<file path="src/rtl/cmp_trend_monitor.sv">
// Debounced trend monitor for a three-flag magnitude comparator.
// Tracks per-outcome saturating counts and latches illegal flag combinations.
module cmp_trend_monitor #(
  parameter int DEBOUNCE = 3,
  parameter int CNT_W    = 8
) (
  input  logic             clk,
  input  logic             rst_n,
  input  logic             in_valid,
  input  logic             A_less_B,
  input  logic             A_greater_B,
  input  logic             A_equal_B,
  input  logic             clear,
  output logic [1:0]       state_out,
  output logic             state_change,
  output logic [CNT_W-1:0] less_cnt,
  output logic [CNT_W-1:0] greater_cnt,
  output logic [CNT_W-1:0] equal_cnt,
  output logic             flag_err
);

  typedef enum logic [1:0] {
    ST_UNKNOWN = 2'b00,
    ST_LESS    = 2'b01,
    ST_GREATER = 2'b10,
    ST_EQUAL   = 2'b11
  } state_t;

  localparam logic [3:0] RUN_MAX = 4'(DEBOUNCE);

  function automatic logic [CNT_W-1:0] sat_inc_cnt(input logic [CNT_W-1:0] v);
    return (&v) ? v : v + CNT_W'(1);
  endfunction

  function automatic logic [3:0] sat_inc_run(input logic [3:0] v);
    return (v >= RUN_MAX) ? RUN_MAX : v + 4'd1;
  endfunction

  logic [2:0] flags;
  logic       onehot;
  logic       accept;
  logic       illegal;
  state_t     outcome;
  state_t     state_q;
  state_t     state_d;
  state_t     last_p0;
  logic [3:0] run_p0;
  logic [3:0] run_nxt;
  logic       chg_p0;

  assign flags   = {A_equal_B, A_greater_B, A_less_B};
  assign onehot  = (flags == 3'b001) || (flags == 3'b010) || (flags == 3'b100);
  assign accept  = in_valid && onehot;
  assign illegal = in_valid && !onehot;

  always_comb begin
    outcome = ST_UNKNOWN;
    if (A_less_B)         outcome = ST_LESS;
    else if (A_greater_B) outcome = ST_GREATER;
    else if (A_equal_B)   outcome = ST_EQUAL;
  end

  // "No outcome yet" is encoded as ST_UNKNOWN, so the first sample always starts a new run.
  always_comb begin
    run_nxt = 4'd1;
    if (outcome == last_p0) run_nxt = sat_inc_run(run_p0);
  end

  always_comb begin
    state_d = state_q;
    if (accept && (run_nxt == RUN_MAX) && (outcome != state_q)) state_d = outcome;
  end

  // Stage p0: state register, change pulse and run tracking
  always_ff @(posedge clk) begin
    if (!rst_n) begin
      state_q <= ST_UNKNOWN;
      chg_p0  <= 1'b0;
    end else begin
      state_q <= state_d;
      chg_p0  <= (state_d != state_q);
    end
  end

  always_ff @(posedge clk) begin
    if (!rst_n) begin
      run_p0  <= 4'd0;
      last_p0 <= ST_UNKNOWN;
    end else if (accept) begin
      run_p0  <= run_nxt;
      last_p0 <= outcome;
    end
  end

  // Stage p0: statistics; clear beats counting, an illegal sample beats clear
  always_ff @(posedge clk) begin
    if (!rst_n) begin
      less_cnt    <= '0;
      greater_cnt <= '0;
      equal_cnt   <= '0;
      flag_err    <= 1'b0;
    end else begin
      if (clear) begin
        less_cnt    <= '0;
        greater_cnt <= '0;
        equal_cnt   <= '0;
      end else if (accept) begin
        if (outcome == ST_LESS)    less_cnt    <= sat_inc_cnt(less_cnt);
        if (outcome == ST_GREATER) greater_cnt <= sat_inc_cnt(greater_cnt);
        if (outcome == ST_EQUAL)   equal_cnt   <= sat_inc_cnt(equal_cnt);
      end
      if (illegal)    flag_err <= 1'b1;
      else if (clear) flag_err <= 1'b0;
    end
  end

  assign state_out    = state_q;
  assign state_change = chg_p0;

endmodule

</file>
<file path="config.mk">
export PLATFORM = asap7
export DESIGN_NAME = cmp_trend_monitor
export DESIGN_NICKNAME = d
export VERILOG_FILES = /design/src/rtl/cmp_trend_monitor.sv
export SDC_FILE = /design/constraint.sdc
export NUM_CORES = 1
export LEC_CHECK = 0
export BUFFER_PORTS_ARGS = -buffer_cell BUFx2_ASAP7_75t_R
export CAP_MARGIN = 40
export CORE_ASPECT_RATIO = 0.8
export CORE_MARGIN = 1
export CORE_UTILIZATION = 55
export CORNER = TC
export DETAILED_ROUTE_END_ITERATION = 6
export PLACE_DENSITY = 0.76
export SLEW_MARGIN = 20
export SYNTH_ARGS = -nofsm -noshare
export SYNTH_HDL_FRONTEND = slang
export SYNTH_SLANG_ARGS = --single-unit
</file>
<file path="constraint.sdc">
# times in ps, capacitances in fF
create_clock -name clk -period 300 [get_ports clk]
set_input_delay 15 -clock clk [delete_from_list [all_inputs] [get_ports clk]]
set_output_delay 15 -clock clk [all_outputs]
set_load 0.5 [all_outputs]
</file>
==> flow_metrics.py, run 1 <==
metrics = {
    "power_and_ir_drop": {
        "ir_drop_mv": 2.548,
        "p_per_area_mw_per_mm2": 7929,
        "p_leak_uw": 0.02789,
    },
    "sta": {
        "rsz0062_at_grt": "no",
        "setup_tns_ps": 0,
        "period_needed_ps": 278.3,
        "fin_crit_sh_pct": 92.77,
        "slew_viol_final": 0,
        "fmax_mhz": 3593,
        "maxSlewHeadroom_pct": 74.72,
        "hold_viol": 0,
        "setup_ws_ps": 21.69,
        "worstMarginPinSlew_ps": 80.91,
        "skew_ps": 4.057,
        "final-setup-viol-count": 0,
    },
    "logic_synthesis": {
        "synthFlopType": "DFFHQNx1",
        "yosys_warnings": 1,
        "synth_cells": 198,
        "ys_seq_area_share_pct": 38.48,
        "synthArstFlopShare_pct": 0,
        "syn_area_um2": 24.25,
        "ys_seq_elements": 32,
        "syn_area_per_cell_um2": 0.1225,
        "synth_fp_nets": 205,
        "synth_cell_type_count": 35,
    },
    "drt": {
        "ant_nets": 0,
        "drc": 0,
        "drt_iter0_markers": 41,
        "drtPass1Iterations": 2,
        "routed_wl_um": 451,
        "viasPerCell": 6.578,
        "vias": 1888,
        "routedWlPerCell_um": 1.571,
    },
    "place": {
        "postPlaceCellArea_um2": 27.96,
        "port_buffers": 34,
        "gp_congestion": 0.5461,
        "place_hpwl_um": 343,
        "pre_cts_slack_ps": 24.87,
    },
    "finish": {
        "n_antenna_cell": 0,
        "syn2layout_area_growth_pct": 19.48,
        "design_area_um2": 28.97,
        "fillerInstances": 219,
        "layout.cells.most_common": "BUFx2",
        "mostFrequentLayoutCells": "BUFx2 (44), INVx1 (35), DFFHQNx1 (32)",
        "drive_above_1_share_pct": 38.78,
        "fin_nets": 251,
        "fin_util_pct": 69.57,
    },
    "cts": {
        "clock_latency_ps": 52,
        "cts_buffer_depth": 2,
        "cts_setup_buffers": 0,
        "cts.clk_slew.worst_paths_ps": 32,
        "cts_max_level": 2,
        "cts_tree": "done",
        "cts.sinks": 32,
        "numCtsBuffers": 5,
        "root_buffer": "BUFx2",
    },
    "floorplanning": {
        "coreArea_um2": 41.64,
        "die_area_um2": 74.80,
        "start_util_pct": 58.23,
        "fp-row-count": 21,
        "ios": 35,
        "die_h_um": 7.938,
        "fp.dieW_um": 9.423,
    },
    "run": {
        "cap_violations": 0,
    },
    "setup_path": {
        "critPathSlowestCell": "DFFHQNx1",
        "reg2reg_depth": 6,
        "cp.depth": 6,
        "path_buf_inv": 0,
        "cpLargestDelayFamily": "simple AND/OR/NAND/NOR gates",
        "max_stage_delay_ps": 68,
        "worstSetupPathType": "register to register",
        "crit_path_end_kind": "register",
        "start_kind": "register",
        "critPathMaxFanout": 4,
        "crit_chain": "OR4x1 -> OR5x1 -> NAND2x2 -> OR4x2 -> OR3x1 -> AND3x2",
        "cp.arrival_ps": 318,
        "worstPathRequired_ps": 339,
    },
    "global_routing": {
        "grt_pass1_wl_um": 740,
        "grt_max_degree": 21,
        "first_global_vias": 1719,
        "grt_overflow_total": 0,
        "grt_use_total_pct": 7.884,
    },
    "status": {
        "status": "finished, final reports clean",
    },
    "worst_hold_path": {
        "hp-class": "primary input to register",
        "min_path_cells": 3,
    },
}
==> routing by layer <==
metal | vias to the layer above | wire length, um | track usage (%)
M3 | 113 | 215 | 15.54
M6 | 0 | 0 | 0
M5 | 0 | 25 | 3.767
M1 | 756 | - | -
M4 | 27 | 34 | 2.816
M2 | 992 | 176 | 16.50
M7 | - | 0 | 0
==> power breakdown <==
group / total (uW) / switching (uW) / internal, uW
combinational: 21.5 / 11.6 / 9.89
sequential: 129 / 1.64 / 127
clock: 79.3 / 43.9 / 35.4
==> cell usage after synthesis (2+ instances only) <==
cell / n / area, um2
OAI21x1: 10 / 1.166
OR2x2: 4 / 0.3499
BUFx6f: 2 / 0.2916
NOR2x1: 6 / 0.5249
NAND2x1: 9 / 0.7873
BUFx2: 3 / 0.2187
AND4x1: 3 / 0.3062
AND3x1: 12 / 1.050
AOI21x1: 3 / 0.3499
OR3x1: 16 / 1.400
OR4x2: 4 / 0.4666
XNOR2x2: 2 / 0.3208
AO21x1: 9 / 0.7873
BUFx3: 2 / 0.1750
OA21x2: 3 / 0.3062
OR4x1: 5 / 0.5103
OR5x1: 3 / 0.3499
AND2x2: 11 / 0.9623
OA211x2: 9 / 1.050
DFFHQNx1: 32 / 9.331
XNOR2x1: 2 / 0.3499
INVx1: 35 / 1.531
==> through the flow <==
step                      power, uW  cells  hold WS [ps]
after floorplan               151.6    198         16.85
final                         229.7    287         4.909
after CTS                     230.4    285        0.5771
after detailed placement      154.9    275         47.16
after global placement        154.8    275         47.11
after global routing          234.9    287        0.8637
==> area by class of cell <==
class	instances	area, um2	area share, %
clock inverter	1	0.07290	0.2516
tap	42	1.225	4.227
timing repair buffer	46	3.470	11.98
sequential	32	9.331	32.21
clock buffer	7	0.6415	2.214
multi-input combinational	122	12.54	43.28
inverter	37	1.691	5.838
==> flip-flops by register name (all words and copies together), names as in the netlist <==
signal,count
equal_cnt,8
flag_err,1
state_change,1
last_p0,2
greater_cnt,8
run_p0,2
state_out,2
less_cnt,8
==> path summary, 6_finish.rpt <==
kind,end,from,slack [ps]
worst max-delay path,less_cnt[4],less_cnt[2],22
worst min-delay path,last_p0[0],in_valid,5
worst max register to register,less_cnt[4],less_cnt[2],22
worst min register to register,less_cnt[7],less_cnt[7],58
==> logic make-up after synthesis <==
family / after synthesis / share of synthesized area (%)
xor gates and xnor gates: 5 / 3.428
and+or+nand+nor: 80 / 31.39
DFF: 32 / 38.48
AOI/OAI and AO/OA: 37 / 16.90
buffers and inverters: 44 / 9.802
==> what timing repair did <==
action                                 in CTS  in global routing
hold buffers                                2                  2
resized for setup                           0                  0
endpoints found under the hold margin       4                  2
==> worst min-delay path: stages <==
cell and delay (ps):
BUFx2 21, AO21x1 23, AND3x1 16
Note: power is estimated with default switching activity, not from simulation.
==> run 2: changes to the inputs <==
- ABC_AREA: not set -> 1
- CAP_MARGIN: 40 -> 20
- CORE_UTILIZATION: 55 -> 57
- PLACE_DENSITY: 0.76 -> 0.81
==> flow_metrics.py, run 2 <==
metrics = {
    "status": {
        "status": "finished, final reports clean",
    },
    "sta": {
        "rsz0062_at_grt": "no",
        "period_needed_ps": 249.4,
        "slew_viol_final": 0,
        "maxSlewHeadroom_pct": 67.69,
        "setup_tns_ps": 0,
        "skew_ps": 4.200,
        "final-setup-viol-count": 0,
        "fin_crit_sh_pct": 83.12,
        "worstMarginPinSlew_ps": 103.4,
        "hold_viol": 0,
        "setup_ws_ps": 50.64,
        "fmax_mhz": 4010,
    },
    "finish": {
        "reg_top3": "equal_cnt x8, greater_cnt x8, less_cnt x8",
        "multi_input_area_um2": 16.15,
        "syn2layout_area_growth_pct": 15.51,
        "stdcell_count": 314,
        "drive_above_1_share_pct": 32.22,
        "mostFrequentLayoutCells": "BUFx2 (42), INVx1 (35), NAND2x1 (32), DFFHQNx1 (32), AOI21x1 (27)",
        "fin_nets": 276,
        "seq_area_um2": 9.331,
        "design_area_um2": 32.35,
        "n_antenna_cell": 0,
        "layout.cells.most_common": "BUFx2",
        "fin_util_pct": 70.04,
        "fillerInstances": 284,
    },
    "floorplanning": {
        "fp-row-count": 22,
        "start_util_pct": 60.64,
        "coreArea_um2": 46.19,
        "ios": 35,
        "fp.dieW_um": 9.837,
        "die_h_um": 8.270,
        "die_area_um2": 81.35,
    },
    "power_and_ir_drop": {
        "p_leak_uw": 0.02868,
        "ir_drop_mv": 2.898,
        "p_per_area_mw_per_mm2": 6885,
    },
    "logic_synthesis": {
        "synth_cell_type_count": 26,
        "synth_cells": 228,
        "syn_area_um2": 28.01,
        "synthArstFlopShare_pct": 0,
        "netlist.area_leader.share_pct": 33.32,
        "yosysMostFrequentCell": "INVx1",
        "synth_fp_nets": 235,
        "syn_area_per_cell_um2": 0.1228,
        "ys_seq_elements": 32,
        "ys_top_cells_by_area": "DFFHQNx1 (33%), AOI21x1 (11%), NAND2x1 (10%)",
        "synth_top_cell_by_area": "DFFHQNx1",
        "synthTopCellsByCount": "INVx1 (35), DFFHQNx1 (32), NAND2x1 (32)",
        "synthFlopType": "DFFHQNx1",
        "yosys_warnings": 1,
        "ys_seq_area_share_pct": 33.32,
    },
    "setup_path": {
        "crit_path_end_kind": "register",
        "worstSetupPathType": "register to register",
        "crit_chain": "NOR2x2 -> NAND3x1 -> NOR2x1 -> NAND2x1 -> OAI21x1 -> NOR2x1 -> NOR2x1",
        "critPathSlowestCell": "DFFHQNx1",
        "critPathMaxFanout": 7,
        "start_kind": "register",
        "cp.arrival_ps": 287,
        "worstPathRequired_ps": 338,
        "cpMostUsedCell": "NOR2x1",
        "max_stage_delay_ps": 75,
    },
    "cts": {
        "hold_buffers": 1,
        "cts.repair.resized": 0,
        "cts.clk_slew.worst_paths_ps": 29,
        "numCtsBuffers": 5,
        "root_buffer": "BUFx2",
        "clock_latency_ps": 50,
        "cts_buffer_depth": 2,
        "cts_max_level": 2,
        "cts_tree": "done",
        "cts_setup_buffers": 0,
        "cts.sinks": 32,
    },
    "run": {
        "cap_violations": 0,
    },
    "drt": {
        "viasPerCell": 6.035,
        "routed_wl_um": 435,
        "drc": 0,
        "drt_iter0_markers": 16,
        "vias": 1895,
        "ant_nets": 0,
        "routedWlPerCell_um": 1.385,
        "drtPass1Iterations": 2,
    },
    "global_routing": {
        "grt_pass1_wl_um": 756,
        "grt_max_degree": 12,
        "first_global_vias": 1811,
        "grt_use_total_pct": 7.104,
        "grt_overflow_total": 0,
    },
    "worst_hold_path": {
        "hp-class": "primary input to register",
    },
    "place": {
        "dpl.cell_count": 305,
        "port_buffers": 34,
        "gp_congestion": 0.5158,
        "pre_cts_slack_ps": 50.21,
        "postPlaceCellArea_um2": 31.65,
        "place_hpwl_um": 351.9,
    },
}
-- run 2: cell types whose count changed after synthesis, sizes merged, moves of 5 or more --
cell   previous run  this run
AOI21             3        27
NAND2            10        32
XOR2              1        15
OR3              16         3
NOR2              7        19
OAI21            10        20
INV              37        46
OR4               9         0
AO21              9         2
AND3             13         7
OA211             9         3
AND2             11         6
-- run 2: power by group --
| part | internal (uW) | total, uW | switching, uW | leakage (uW) |
|---|---|---|---|---|
| Combinational | 8.53 | 24.3 | 15.7 | 0.0210 |
| Clock | 29.5 | 70.2 | 40.7 | 0.000614 |
| Sequential | 127 | 128 | 1.01 | 0.00702 |
-- run 2: area by class of cell --
class | instances | area share [%]
flip-flops and latches | 32 | 28.84
well taps | 44 | 3.966
inverters | 46 | 6.895
repair buffers | 37 | 8.427
clock buffers | 8 | 1.938
multi-input cells | 147 | 49.93
-- run 2: metrics by stage --
step                      total power [uW]  hold WS [ps]
after floorplan                      153.4         17.56
after global placement               157.9         47.59
after detailed placement             158.1         48.02
after CTS                            224.6         6.229
after global routing                 229.1         4.477
final                                222.8         6.611
-- run 2: kinds of logic after synthesis --
kind of cell	Yosys count	synth area share (%)
simple gates	77	26.50
compound gates	55	22.59
buf+inv	49	9.006
flops	32	33.32
xor+xnor	15	8.589
-- run 2: worst max-delay path, delay by kind of cell, from the launching register on --
kind | cells | cell delay (ps)
AND/OR/NAND/NOR | 6 | 120
flip-flops | 1 | 75
AO/OA/AOI/OAI | 1 | 41
-- run 2: routing by layer --
metal  track usage [%]  wire length [um]  vias up
M2               17.05               188      990
M5               1.918                14        0
M7                   0                 0        -
M3               12.99               196       86
M4               2.734                35       21
M1                   -                 -      798
M6                   0                 0        0
-- run 2: final timing paths --
| check | slack [ps] | from | depth (start not counted) | end |
|---|---|---|---|---|
| worst min-delay path | 7 | rst_n | 3 | state_change |
| worst max-delay path | 51 | less_cnt[0] | 7 | less_cnt[3] |
| worst min register to register | 54 | greater_cnt[2] | 1 | greater_cnt[2] |
| worst max register to register | 51 | less_cnt[0] | 7 | less_cnt[3] |
==> run 3: changes to the inputs <==
- clock period: 300 -> 260 ps (I/O delays scaled with it)
==> flow_metrics.py, run 3 (synthesis gave the netlist of run 2 again) <==
metrics = {
    "status": {
        "status": "finished, final reports clean",
    },
    "setup_path": {
        "max_stage_delay_ps": 66,
        "start_kind": "register",
        "worstSetupStartpoint": "greater_cnt[1]",
        "critPathSlowestCell": "DFFHQNx1",
        "cpLargestDelayFamily": "simple AND/OR/NAND/NOR gates",
        "reg2reg_depth": 6,
        "reg2reg_slack_ps": 20,
        "reg2reg_to": "greater_cnt[0]",
        "crit_path_end_kind": "register",
        "worstSetupPathType": "register to register",
        "crit_chain": "NOR2x1 -> AND2x2 -> AND3x1 -> AOI21x1 -> AND2x4 -> NOR2x2",
        "critPathMaxFanout": 7,
        "cp.arrival_ps": 280,
        "worstPathRequired_ps": 299,
        "crit_end": "greater_cnt[0]",
        "path_buf_inv": 0,
        "worstReg2RegStart": "greater_cnt[1]",
        "cp.depth": 6,
    },
    "place": {
        "port_buffers": 34,
        "place_hpwl_um": 340.7,
        "gp_congestion": 0.5193,
        "postPlaceCellArea_um2": 31.92,
    },
    "finish": {
        "design_area_um2": 32.62,
        "drive_above_1_share_pct": 32.97,
        "mostFrequentLayoutCells": "BUFx2 (42), INVx1 (35), NAND2x1 (32), DFFHQNx1 (32), AOI21x1 (27)",
        "fin_nets": 279,
        "n_antenna_cell": 0,
        "layout.cells.most_common": "BUFx2",
        "reg_top3": "equal_cnt x8, greater_cnt x8, less_cnt x8",
        "fillerInstances": 278,
        "syn2layout_area_growth_pct": 16.45,
    },
    "worst_hold_path": {
        "min_from": "rst_n",
        "hp-class": "primary input to register",
        "min_path_cells": 3,
    },
    "floorplanning": {
        "die_h_um": 8.270,
        "start_util_pct": 60.64,
        "die_area_um2": 81.35,
        "coreArea_um2": 46.19,
        "ios": 35,
        "fp.dieW_um": 9.837,
        "fp-row-count": 22,
    },
    "global_routing": {
        "grt_pass1_wl_um": 707,
        "grt_overflow_total": 0,
        "grt_max_degree": 12,
        "first_global_vias": 1745,
        "grt_use_total_pct": 6.794,
    },
    "power_and_ir_drop": {
        "p_leak_uw": 0.02928,
        "p_per_area_mw_per_mm2": 7977,
        "ir_drop_mv": 3.321,
    },
    "cts": {
        "cts_buffer_depth": 2,
        "root_buffer": "BUFx2",
        "cts_tree": "done",
        "clock_latency_ps": 51,
        "cts.sinks": 32,
        "cts_max_level": 2,
        "cts.clk_slew.worst_paths_ps": 31,
        "numCtsBuffers": 5,
    },
    "drt": {
        "drt_iter0_markers": 30,
        "routedWlPerCell_um": 1.347,
        "drc": 0,
        "viasPerCell": 5.893,
        "drtPass1Iterations": 2,
        "ant_nets": 0,
        "vias": 1868,
        "routed_wl_um": 427,
    },
    "sta": {
        "maxSlewHeadroom_pct": 71.34,
        "rsz0062_at_grt": "no",
        "setup_tns_ps": 0,
        "skew_ps": 4.008,
        "fmax_mhz": 4162,
        "worstMarginPinSlew_ps": 91.72,
        "fin_crit_sh_pct": 92.42,
        "slew_viol_final": 0,
        "final-setup-viol-count": 0,
        "period_needed_ps": 240.3,
        "hold_viol": 0,
    },
    "run": {
        "cap_violations": 0,
    },
}
-- run 3: metrics by stage --
step / hold slack, ps / utilization, % / total power [uW] / setup slack [ps] / instances
detailed placement: 45.04 / 69.10 / 182.4 / 19.37 / 308
finish: 2.242 / 70.61 / 260.2 / 19.71 / 317
CTS: 2.219 / 70.61 / 261.2 / 18.80 / 317
global placement: 45.44 / 69.10 / 182.3 / 21.87 / 308
floorplan: 15.56 / - / 177.1 / 26.79 / 228
global route: 0.4462 / 70.61 / 266.7 / 13.32 / 317
-- run 3: power by group --
group | switching (uW) | internal, uW
clock network | 50.1 | 34.1
logic | 18.2 | 9.99
registers | 1.04 | 147
-- run 3: cell type report --
class	instances	area [um2]	area share, %
Inverter	46	2.231	6.840
Tap cell	44	1.283	3.934
Multi-Input combinational cell	147	16.15	49.53
Sequential cell	32	9.331	28.61
Clock buffer	8	0.6269	1.922
Timing Repair Buffer	40	2.989	9.164
-- run 3: per-layer routing --
| metal | vias to the layer above | wire, um | GRT usage, % |
|---|---|---|---|
| M7 | - | 0 | 0 |
| M6 | 0 | 0 | 0 |
| M5 | 0 | 15 | 2.717 |
| M4 | 22 | 29 | 2.883 |
| M3 | 72 | 192 | 12.28 |
| M2 | 970 | 189 | 15.48 |
| M1 | 804 | - | - |
-- run 3: timing repair --
action                                 4_1_cts  5_1_grt
gates resized for setup                      0        0
hold buffers                                 1        0
setup buffers                                0        0
endpoints found under the hold margin        4        0
-- run 3: worst min-delay path by stage --
stage,end
after floorplan,state_change
after global placement,state_change
after detailed placement,state_change
after CTS,state_change
after global routing,state_change
final,state_change
-- run 3: worst register-to-register path: cells and delay by family, from the launching register on --
kind	cells	stage delay (ps)
AND/OR/NAND/NOR	5	131
flip-flops	1	66
AO/OA/AOI/OAI	1	32
